**src/rtl/sad_engine.sv**
```systemverilog
// Sum-of-absolute-differences engine: issues BEATS reads of LANES pixel pairs,
// accumulates |a-b| as data returns RD_LAT cycles later, optional early abort.
module sad_engine #(
  parameter int PIXEL_W = 8,
  parameter int NPIX    = 256,
  parameter int LANES   = 1,
  parameter int RD_LAT  = 1,
  localparam int BEATS  = NPIX / LANES,
  localparam int AW     = (BEATS > 1) ? $clog2(BEATS) : 1,
  localparam int SAD_W  = PIXEL_W + $clog2(NPIX)
) (
  input  logic                     clk,
  input  logic                     rst,
  input  logic                     go,
  input  logic                     thresh_en,
  input  logic [SAD_W-1:0]         thresh,
  output logic                     rd_en,
  output logic [AW-1:0]            addr,
  input  logic [LANES*PIXEL_W-1:0] a_data,
  input  logic [LANES*PIXEL_W-1:0] b_data,
  output logic                     busy,
  output logic                     done,
  output logic [SAD_W-1:0]         sad,
  output logic                     early_term
);

  typedef enum logic [1:0] {S_IDLE, S_ISSUE, S_DRAIN, S_DONE} state_t;

  localparam logic [RD_LAT-1:0] VTOP = RD_LAT'(1) << (RD_LAT - 1);

  state_t              r_state, w_state_next;
  logic [AW-1:0]       r_addr;
  logic [RD_LAT-1:0]   r_vpipe;
  logic [SAD_W-1:0]    r_acc, r_sad, r_thresh;
  logic                r_thresh_en, r_early;

  logic                w_rd_en, w_beat_valid, w_more, w_hit, w_last;
  logic [SAD_W-1:0]    w_beat_sum, w_acc_next;

  assign w_rd_en      = (r_state == S_ISSUE);
  assign w_beat_valid = r_vpipe[RD_LAT-1];
  // Beats still in flight behind the one returning this cycle.
  assign w_more       = |(r_vpipe & ~VTOP);
  assign w_last       = (r_addr == AW'(BEATS - 1));

  always_comb begin
    w_beat_sum = '0;
    for (int unsigned k = 0; k < LANES; k++) begin
      if (a_data[k*PIXEL_W +: PIXEL_W] >= b_data[k*PIXEL_W +: PIXEL_W])
        w_beat_sum = w_beat_sum + SAD_W'(a_data[k*PIXEL_W +: PIXEL_W] - b_data[k*PIXEL_W +: PIXEL_W]);
      else
        w_beat_sum = w_beat_sum + SAD_W'(b_data[k*PIXEL_W +: PIXEL_W] - a_data[k*PIXEL_W +: PIXEL_W]);
    end
  end

  assign w_acc_next = r_acc + (w_beat_valid ? w_beat_sum : '0);
  assign w_hit      = w_beat_valid && r_thresh_en && (w_acc_next > r_thresh);

  always_comb begin
    w_state_next = r_state;
    case (r_state)
      S_IDLE:  if (go) w_state_next = S_ISSUE;
      S_ISSUE: if (w_hit || w_last) w_state_next = S_DRAIN;
      S_DRAIN: if (w_hit || !w_more) w_state_next = S_DONE;
      S_DONE:  w_state_next = S_IDLE;
      default: w_state_next = S_IDLE;
    endcase
  end

  always_ff @(posedge clk) begin
    if (!rst) begin
      r_state     <= S_IDLE;
      r_addr      <= '0;
      r_vpipe     <= '0;
      r_acc       <= '0;
      r_sad       <= '0;
      r_thresh    <= '0;
      r_thresh_en <= 1'b0;
      r_early     <= 1'b0;
    end else begin
      r_state <= w_state_next;
      // An abort flushes the return pipeline so late beats are never added.
      r_vpipe <= w_hit ? '0 : ((r_vpipe << 1) | RD_LAT'(w_rd_en));
      if (w_beat_valid)
        r_acc <= w_acc_next;
      case (r_state)
        S_IDLE: if (go) begin
          r_acc       <= '0;
          r_addr      <= '0;
          r_thresh    <= thresh;
          r_thresh_en <= thresh_en;
          r_early     <= 1'b0;
        end
        S_ISSUE: r_addr <= w_last ? '0 : r_addr + 1'b1;
        default: ;
      endcase
      if (w_hit)
        r_early <= 1'b1;
      if (r_state == S_DRAIN && w_state_next == S_DONE)
        r_sad <= w_acc_next;
    end
  end

  assign rd_en      = w_rd_en;
  assign addr       = r_addr;
  assign busy       = (r_state != S_IDLE);
  assign done       = (r_state == S_DONE);
  assign sad        = r_sad;
  assign early_term = r_early;

endmodule

```
**config.mk**
```make
export PLATFORM = asap7
export DESIGN_NAME = sad_engine
export DESIGN_NICKNAME = d
export VERILOG_FILES = /design/src/rtl/sad_engine.sv
export SDC_FILE = /design/constraint.sdc
export NUM_CORES = 1
export LEC_CHECK = 0
export CAP_MARGIN = 0
export CORE_UTILIZATION = 35
export CORNER = BC
export CTS_BUF_LIST = BUFx8_ASAP7_75t_R
export CTS_CLUSTER_SIZE = 16
export DETAILED_ROUTE_END_ITERATION = 16
export DONT_BUFFER_PORTS = 1
export PLACE_DENSITY = 0.58
export SLEW_MARGIN = 20
export SYNTH_ARGS = -nofsm -noshare
export SYNTH_HDL_FRONTEND = slang
export SYNTH_SLANG_ARGS = --single-unit
```
**constraint.sdc**
```tcl
# times in ps, capacitances in fF
create_clock -name clk -period 670 [get_ports clk]
set_input_delay 167.5 -clock clk [delete_from_list [all_inputs] [get_ports clk]]
set_output_delay 167.5 -clock clk [all_outputs]
set_load 2 [all_outputs]
```
# After elaboration in Yosys (flattened, before gate mapping)
# Cells that the tools add are included.
[totals] regBits=61 in_bits=36 wordCells=48
[classes] n_addsub=4 order_cmp=2 n_eq_ne=6 mux=14 n_bitwise=1 n_reduce_logical=13
[ops] cell="16-bit 2-to-1 mux" count=5
[ops] cell="8-bit by 8-bit subtractor with 9-bit output" count=2
[ops] cell="16-bit adder" count=1
[ops] cell="16-bit greater-than comparator" count=1
[ops] cell="8-bit 2-to-1 mux" count=2
[ops] cell="8-bit one-hot mux with 2 select lines" count=1
[ops] cell="8-bit by 1-bit adder with 8-bit output, second input constant" count=1
[ops] cell="8-bit equality test, second input constant" count=1
[ops] cell="8-bit >= comparator" count=1
[ops] cell="2-bit one-hot mux with 4 select lines" count=1
[ops] cell="2-bit nonzero test" count=4
[ops] cell="2-bit equality test, second input constant" count=3
[ops] cell="2-bit AND reduction" count=3
[ops] cell="2-bit 2-to-1 mux" count=2
[ops] cell="1-bit logical AND" count=3
[ops] cell="1-bit 2-to-1 mux" count=3
[ops] cell="2-bit by 1-bit equality test with 1-bit output, second input constant" count=1
[ops] cell="2-bit zero test" count=1
[ops] cell="2-bit inequality test, second input constant" count=1
[ops] cell="2-bit OR reduction" count=1
[ops] cell="1-bit logical OR" count=1
[ops] cell="1-bit inverter" count=1

# Longest topological paths before layout
# Gate-level depths: netlist (run 1).
[logic_depth] ltp_word=11 depth_mapped=21 depth_no_buf=19

# Worst setup path after synthesis (run 1)
# OpenSTA, ideal clock, no wires.
[synth_timing] path_kind="input -> register" start="input port a_data[0]" end="register r_state[0]" arrival_ps=601.7 required_ps=654.9 path_slack_ps=53.2 stages=20 path_cell_list="INVx1 -> AND2x2 -> FAx1 -> MAJx2 -> OA21x2 -> AOI221x1 -> OR3x1 -> AND2x2 -> FAx1 -> INVx1 -> MAJx2 -> MAJx2 -> OR4x1 -> BUFx6f -> AO211x2 -> AND2x2 -> AO222x2 -> NAND2x2 -> OA211x2 -> OA21x2"
[synth_via] elab_chain_len=9 word_cells_on_any_way=11 cone_classes="3 x add/sub; 2 x order compare; 4 x mux; 2 x reduce/logical"
[synth_rtl] item="from (decl)" line="19" text="input logic [LANES*PIXEL_W-1:0] a_data,"
[synth_rtl] item="8-bit by 8-bit subtractor with 9-bit output (tied with other cells)" line="52" text="w_beat_sum = w_beat_sum + SAD_W'(b_data[k*PIXEL_W +: PIXEL_W] - a_data[k*PIXEL_W +: PIXEL_W]);"
[synth_rtl] item="16-bit 2-to-1 mux *" line="49" text="if (a_data[k*PIXEL_W +: PIXEL_W] >= b_data[k*PIXEL_W +: PIXEL_W])"
[synth_rtl] item="16-bit 2-to-1 mux *" line="56" text="assign w_acc_next = r_acc + (w_beat_valid ? w_beat_sum : '0);"
[synth_rtl] item="16-bit adder *" line="56"
[synth_rtl] item="16-bit greater-than comparator *" line="57" text="assign w_hit = w_beat_valid && r_thresh_en && (w_acc_next > r_thresh);"
[synth_rtl] item="1-bit logical AND *" line="57"
[synth_rtl] item="1-bit logical OR *" line="63" text="S_ISSUE: if (w_hit || w_last) w_state_next = S_DRAIN;"
[synth_rtl] item="2-bit 2-to-1 mux *" line="63"
[synth_rtl] item="2-bit one-hot mux with 4 select lines *" line="61" text="case (r_state)"
[synth_rtl] item="to (signal assigned)" line="81" text="r_state <= w_state_next;"
[synth_rtl] item="to (decl)" line="31" text="state_t r_state, w_state_next;"
# Mark *: on every way between the ends. The rest lies on a longest branch, timed or not.
# A chain may end at the register's enable or synchronous reset.

# Final worst setup path (run 1)
# Same ends and word-level chain as after synthesis.

==> flow_summary.toml, run 1 <==
[timing]
rsz0062_at_grt = "no"
final.setup.tns_ps = 0
drv_slew = 0
fin_crit_ps = 589
fin_crit_sh_pct = 87.9
hold_violations = 0
setup_viol = 0
clock_skew_ps = 2.63
tightest_slew_ps = 116
timing.fmax_mhz = 1700
slew_headroom_pct = 63.7
holdWs_ps = 50.0

[layout]
final_common_cell = "INVx1"
drive_gt1_share_pct = 33.4
final_nets = 665
area_delta_synth_final_pct = 4.00
n_antenna_cell = 0
layout_common_cells = "INVx1 (62), DFFHQNx1 (61), OA211x2 (49), AO21x1 (49), NAND2x1 (47)"

[routing]
num_vias = 5821
routed_via_density = 7.90
wl_m2_um = 669
wl_m3_um = 832
ant_nets = 0
drt_iter0_markers = 88
totalWireLength_um = 1710
wl_m4_um = 154
post-route-drc-count = 0
wl_per_cell_um = 2.32
dr.pass1.iters = 4

[global_routing]
grt_max_degree = 57
grt_use_total_pct = 7.22
grt_overflow = 0
grt_pass1_vias = 5320
grt_pass1_wl_um = 2660

[worst_setup_path]
critPathMaxFanout = 12
worstSetupPathType = "in2reg"
crit_arrival_ps = 621
start_kind = "input port"
critPathRequiredTime_ps = 701
cp-end-kind = "flop"

[placement]
place_hpwl_um = 1350
place.gp.congestion = 0.567
io_buffers = 0

[cts]
postCtsSetupBuffers = 0
cts_resized = 0
cts_buffers = 9
clockBufferDepth = 2
cts_tree = "built"
cts_root_buf = "BUFx8"
cts_hold_buf = 0
clk_latency_ps = 41
ctsHtreeMaxLevel = 3
cts_sinks = 61
path_clk_slew_ps = 10

[power_and_ir_drop]
power.leakage_uw = 0.0544
irDropWorstVdd_mv = 1.60
powerDensity_nw_per_um2 = 5110

[min_path]
hold_class = "reg2reg"

[yosys]
synth_area_um2 = 78.0
synthCells = 643
ys_ff_latch = 61
ys_seq_area_share_pct = 22.8
dominantRegCellSynth = "DFFHQNx1"
syn_nets = 682
yosys.cell_types.count = 47
yosysWarningCount = 1
yosys.area.top_type = "DFFHQNx1"
avgSynthCellArea_um2 = 0.121
synth_top_area_share_pct = 22.8
ys_top_cells_by_area = "DFFHQNx1 (23%), OA211x2 (7.3%), AO21x1 (5.5%)"
async_flop_share_pct = 0

[run_status]
status = "complete, no violations"

[die]
core-area_um2 = 217
die_area_um2 = 286
ios = 64
num_rows = 54
fp.dieH_um = 16.9
initial_core_util_pct = 36.0
chipWidth_um = 16.9

[run]
cap_violations = 0
==> registers in the layout, summed over array words and instances, names as in the netlist <==
| register | count |
|---|---|
| r_acc | 16 |
| sad | 16 |
| addr | 8 |
| r_state | 2 |
| r_vpipe | 1 |
| early_term | 1 |
| r_thresh_en | 1 |
| r_thresh | 16 |
==> where the power goes <==
group          leakage, uW  switching (uW)  internal (uW)
clock network      0.00189            52.3           81.5
registers          0.00998            9.84            146
logic               0.0425            63.8           60.4
==> Yosys cell counts (19+ instances only) <==
master / instances
BUFx2: 26
AND2x2: 36
DFFHQNx1: 61
XNOR2x2: 20
OAI21x1: 19
AO21x1: 49
OA211x2: 49
OR3x1: 41
AND3x1: 35
OA21x2: 24
NAND2x1: 47
INVx1: 61
==> final timing paths <==
| path | cells past startpoint | end | from | slack (ps) |
|---|---|---|---|---|
| max | 19 | r_state[0] | a_data[0] | 81 |
| min | 2 | addr[1] | addr[1] | 50 |
| max reg2reg | 14 | r_state[0] | r_vpipe | 210 |
| min reg2reg | 2 | addr[1] | addr[1] | 50 |
==> cell families after synthesis <==
| kind of cell | share of synthesized area (%) |
|---|---|
| AOI/OAI and AO/OA | 32.5 |
| and+or+nand+nor | 28.5 |
| xor gates and xnor gates | 6.64 |
| adders and majority gates | 2.80 |
| buffers and inverters | 6.75 |
| DFF | 22.8 |
==> worst max-delay path: stages <==
cell     delay, ps
INVx1            9
AND2x2          18
FAx1            20
MAJx2           29
OA21x2          22
AO221x1         24
OR3x1           23
AND2x2          18
FAx1            29
INVx1           14
MAJx2           24
MAJx2           23
OR4x1           53
AO21x1          34
OA211x2         25
AO222x2         33
NAND2x2         14
OA211x2         21
OA21x2          15
==> layout make-up <==
| class | count | area, um2 |
|---|---|---|
| Clock buffer | 12 | 2.10 |
| Sequential cell | 61 | 17.8 |
| Multi-Input combinational cell | 489 | 54.9 |
| Tap cell | 108 | 3.15 |
| Fill cell | 1051 | 135 |
| Inverter | 61 | 2.67 |
| Timing Repair Buffer | 4 | 0.350 |
| Clock inverter | 2 | 0.117 |
==> per-stage QoR <==
step | total power [uW] | util [%] | setup WS (ps) | cell area [um2] | std cells
after detailed placement | 284 | 36.4 | 37.3 | 78.9 | 723
after global routing | 425 | 37.5 | 71.1 | 81.1 | 737
after floorplan | 274 | - | 53.2 | 78.0 | 643
after CTS | 415 | 37.5 | 85.6 | 81.1 | 737
final | 414 | 37.5 | 80.8 | 81.1 | 737
after global placement | 283 | 36.4 | 43.8 | 78.9 | 723
==> metal layers <==
| layer | track usage, % | share of wire, % |
|---|---|---|
| M2 | 16.3 | 39 |
| M3 | 14.5 | 49 |
| M4 | 2.20 | 9.0 |
| M5 | 2.11 | 3.3 |
| M6 | 0 | 0 |
| M7 | 0 | 0 |
Note: power is estimated with default switching activity, not from simulation.
==> run 2, diff against run 1 <==
- PLACE_DENSITY: 0.58 -> 0.6
- clock period: 670 -> 510 ps (I/O delays scaled with it)
==> flow_summary.toml, run 2 (synthesis gave the netlist of run 1 again) <==
[global_routing]
grt_pass1_wl_um = 2730
grt_overflow = 0
grt_use_total_pct = 7.29
grt_max_degree = 57
grt_pass1_vias = 5521

[timing]
setup_viol = 0
drv_slew = 0
hold_violations = 0
tightest_slew_ps = 113
slew_headroom_pct = 64.8
rsz0062_at_grt = "no"
clock_skew_ps = 2.70
fin_crit_ps = 492
fin_crit_sh_pct = 96.5
timing.fmax_mhz = 2030

[routing]
num_vias = 5937
post-route-drc-count = 0
wl_m4_um = 133
routed_via_density = 7.54
wl_m3_um = 827
dr.pass1.iters = 4
wl_per_cell_um = 2.16
totalWireLength_um = 1700
drt_iter0_markers = 189
wl_m2_um = 691
ant_nets = 0

[worst_setup_path]
start_kind = "input port"
critPathMaxFanout = 6
crit_arrival_ps = 525
worstSetupPathType = "in2reg"
critPathRequiredTime_ps = 542
cp-end-kind = "flop"

[power_and_ir_drop]
power.leakage_uw = 0.0596
powerDensity_nw_per_um2 = 6330
power_uw = 541
irDropWorstVdd_mv = 1.85

[die]
ios = 64
chipWidth_um = 16.9
core-area_um2 = 217
fp.dieH_um = 16.9
die_area_um2 = 286
num_rows = 54
initial_core_util_pct = 36.0

[cts]
cts_resized = 0
clk_latency_ps = 41
ctsHtreeMaxLevel = 3
cts_hold_buf = 0
cts_sinks = 61
cts_buffers = 9
cts_root_buf = "BUFx8"
clockBufferDepth = 2
cts_tree = "built"
postCtsSetupBuffers = 0
path_clk_slew_ps = 11

[placement]
place.gp.congestion = 0.616
io_buffers = 0
place_hpwl_um = 1370

[layout]
utilization_pct = 39.5
drive_gt1_share_pct = 38.1
fill_cells = 1050
area_delta_synth_final_pct = 9.61
layout_common_cells = "INVx1 (63), DFFHQNx1 (61), BUFx3 (52)"
n_antenna_cell = 0
final_nets = 714
final_common_cell = "INVx1"

[run_status]
status = "complete, no violations"

[min_path]
hold_class = "reg2reg"

[run]
cap_violations = 0
[run 2: critical path, stage by stage]
cell and delay [ps]:
INVx8 3, AND2x4 13, FAx1 17, MAJx2 24, OA21x2 20, AO221x1 23, OR3x1 23, AND2x2 18
FAx1 18, INVx1 11, MAJx2 22, MAJx2 24, OR4x1 37, BUFx3 24, AND3x1 13, OR4x1 29
AND4x1 15, AOI211x1 18, OA211x2 25, OA21x2 15
[run 2: metrics by stage]
stage	hold WS [ps]	cells	setup slack, ps	cell area [um2]	setup TNS, ps
after floorplan	47.1	643	-52.3	78.2	-189
after global placement	48.3	772	-21.8	83.5	-75.4
after detailed placement	50.6	772	-26.6	83.5	-94.4
after CTS	51.0	787	20.8	85.5	0
after global routing	52.6	787	3.34	85.5	0
final	51.4	787	17.6	85.5	0
[run 2: cell type report]
type                    count  area, um2  share of cell area [%]
multi-input cells         489       55.0                    64.4
repair buffers             53       4.69                    5.49
inverters                  61       2.78                    3.26
flip-flops and latches     61       17.8                    20.8
well taps                 108       3.15                    3.68
clock buffers              10       1.75                    2.05
clock inverters             5      0.262                   0.307
[run 2: worst paths after layout]
path / from / cells past startpoint / slack [ps] / end
min: addr[1] / 2 / 51 / addr[1]
max: a_data[0] / 20 / 18 / r_state[0]
min reg2reg: addr[1] / 2 / 51 / addr[1]
max reg2reg: r_vpipe / 15 / 105 / r_state[0]
[run 2: per-layer routing]
| layer | GRT usage [%] | share of wire, % | up-vias |
|---|---|---|---|
| M7 | 0 | 0 | - |
| M4 | 1.98 | 7.8 | 41 |
| M2 | 16.8 | 41 | 3251 |
| M5 | 1.72 | 2.7 | 0 |
| M3 | 14.9 | 49 | 255 |
| M6 | 0 | 0 | 0 |
| M1 | - | - | 2390 |
[run 2: report_power, final]
| group | leakage (uW) | total, uW | switching, uW | internal, uW |
|---|---|---|---|---|
| logic | 0.0480 | 176 | 86.2 | 89.7 |
| clock network | 0.00165 | 161 | 69.6 | 91.1 |
| registers | 0.00998 | 205 | 12.8 | 192 |
| total | 0.0596 | 541 | 169 | 373 |
==> run 3, diff against run 2 <==
- CORE_UTILIZATION: 35 -> 50
- PLACE_DENSITY: 0.6 -> 0.77
- SLEW_MARGIN: 20 -> unset
==> flow_summary.toml, run 3 (synthesis gave the netlist of run 1 again) <==
[timing]
hold_violations = 0
fin_crit_sh_pct = 96.2
holdWs_ps = 51.7
final.setup.tns_ps = 0
tightest_slew_ps = 115
slew_headroom_pct = 63.9
rsz0062_at_grt = "no"
timing.fmax_mhz = 2040
drv_slew = 0
fin_crit_ps = 490
setup_viol = 0
clock_skew_ps = 2.26

[worst_setup_path]
cp.depth = 20
timing.rr.end = "r_state[0]"
reg2reg_from = "r_vpipe"
critPathRequiredTime_ps = 542
setup.worst_path.start = "a_data[0]"
path_buf_inv = 3
cpMaxStageDelayCell = "OR4x1"
crit_arrival_ps = 522
worstSetupPathType = "in2reg"
start_kind = "input port"
cp-end-kind = "flop"
r2r_cells = 15
critPathMaxFanout = 6
slowest_delay_ps = 34
reg2reg_slack_ps = 111
crit_end = "r_state[0]"
worstPathCellList = "INVx8 -> AND2x4 -> FAx1 -> MAJx2 -> OA21x2 -> AO221x1 -> OR3x1 -> AND2x2 -> FAx1 -> INVx1 -> MAJx2 -> MAJx2 -> OR4x1 -> BUFx3 -> AO21x1 -> OA21x2 -> OA211x2 -> AOI211x1 -> OA211x2 -> OA21x2"
cp_top_family = "compound AO/OA/AOI/OAI gates"

[die]
fp.dieH_um = 14.5
chipWidth_um = 14.5
num_rows = 45
ios = 64
initial_core_util_pct = 51.7
die_area_um2 = 210
core-area_um2 = 151

[global_routing]
grt_max_degree = 57
grt_overflow = 0
grt_pass1_wl_um = 2590
grt_use_total_pct = 9.41
grt_pass1_vias = 5491

[cts]
ctsHtreeMaxLevel = 3
cts_buffers = 9
cts_sinks = 61
cts_hold_buf = 0
path_clk_slew_ps = 12
postCtsSetupBuffers = 0
clk_latency_ps = 40
clockBufferDepth = 2
cts_tree = "built"
cts_resized = 0
cts_root_buf = "BUFx8"

[min_path]
min_from = "addr[1]"
hold_class = "reg2reg"

[layout]
fill_cells = 740
layout_common_cells = "INVx1 (61), DFFHQNx1 (61), OA211x2 (49), AO21x1 (49), BUFx3 (48)"
drive_gt1_share_pct = 38.2
regArea_um2 = 17.8
area_delta_synth_final_pct = 8.79
fin_area_um2 = 84.8
n_antenna_cell = 0
multi_input_area_um2 = 55.0
final_nets = 710

[placement]
post_dp_cell_area_um2 = 82.6
io_buffers = 0
place.gp.congestion = 0.602
place_hpwl_um = 1320

[power_and_ir_drop]
powerDensity_nw_per_um2 = 6550
power_uw = 555
irDropWorstVdd_mv = 1.88
power.leakage_uw = 0.0593

[routing]
drt_iter0_markers = 136
dr.pass1.iters = 4
num_vias = 6108
post-route-drc-count = 0
routed_via_density = 7.97
wl_per_cell_um = 2.14
totalWireLength_um = 1640
ant_nets = 0

[run]
cap_violations = 0

[run_status]
status = "complete, no violations"
-- run 3: worst reg2reg max path, delay by kind of cell, from the launching register on --
kind	cells	stage delay (ps)
adders and majority gates	3	63
DFF	1	53
buffers and inverters	3	74
and+or+nand+nor	3	81
AOI/OAI and AO/OA	6	121
-- run 3: how the worst min path moves through the flow --
stage	to	slack, ps	depth (start not counted)
floorplan	addr[1]	47	2
global placement	addr[1]	48	2
detailed placement	addr[1]	51	2
CTS	addr[1]	51	2
global route	addr[1]	53	2
finish	addr[1]	52	2
-- run 3: per-layer routing --
metal | track usage [%] | vias up | routed length, um
M7 | 0 | - | 0
M6 | 0 | 0 | 0
M5 | 2.48 | 2 | 56
M4 | 2.41 | 50 | 162
M3 | 20.9 | 368 | 859
M2 | 19.5 | 3306 | 558
M1 | - | 2382 | -
-- run 3: power breakdown --
part	switching, uW	internal, uW	total (uW)
registers	12.6	192	204
clock network	73.9	101	175
logic	86.3	89.9	176
total	173	383	555
-- run 3: layout make-up --
class / instances / share of cell area (%)
Multi-Input combinational cell: 489 / 64.9
Inverter: 61 / 3.28
Sequential cell: 61 / 21.0
Tap cell: 90 / 3.09
Clock buffer: 11 / 2.27
Timing Repair Buffer: 49 / 5.12
Clock inverter: 5 / 0.378
-- run 3: metrics by stage --
stage | worst slack [ps] | cells | utilization [%]
2_1_floorplan | -52.3 | 643 | -
3_3_place_gp | -17.6 | 750 | 54.7
3_5_place_dp | -24.8 | 750 | 54.7
4_1_cts | 22.6 | 766 | 56.2
5_1_grt | 10.5 | 766 | 56.2
6_report | 19.6 | 766 | 56.2
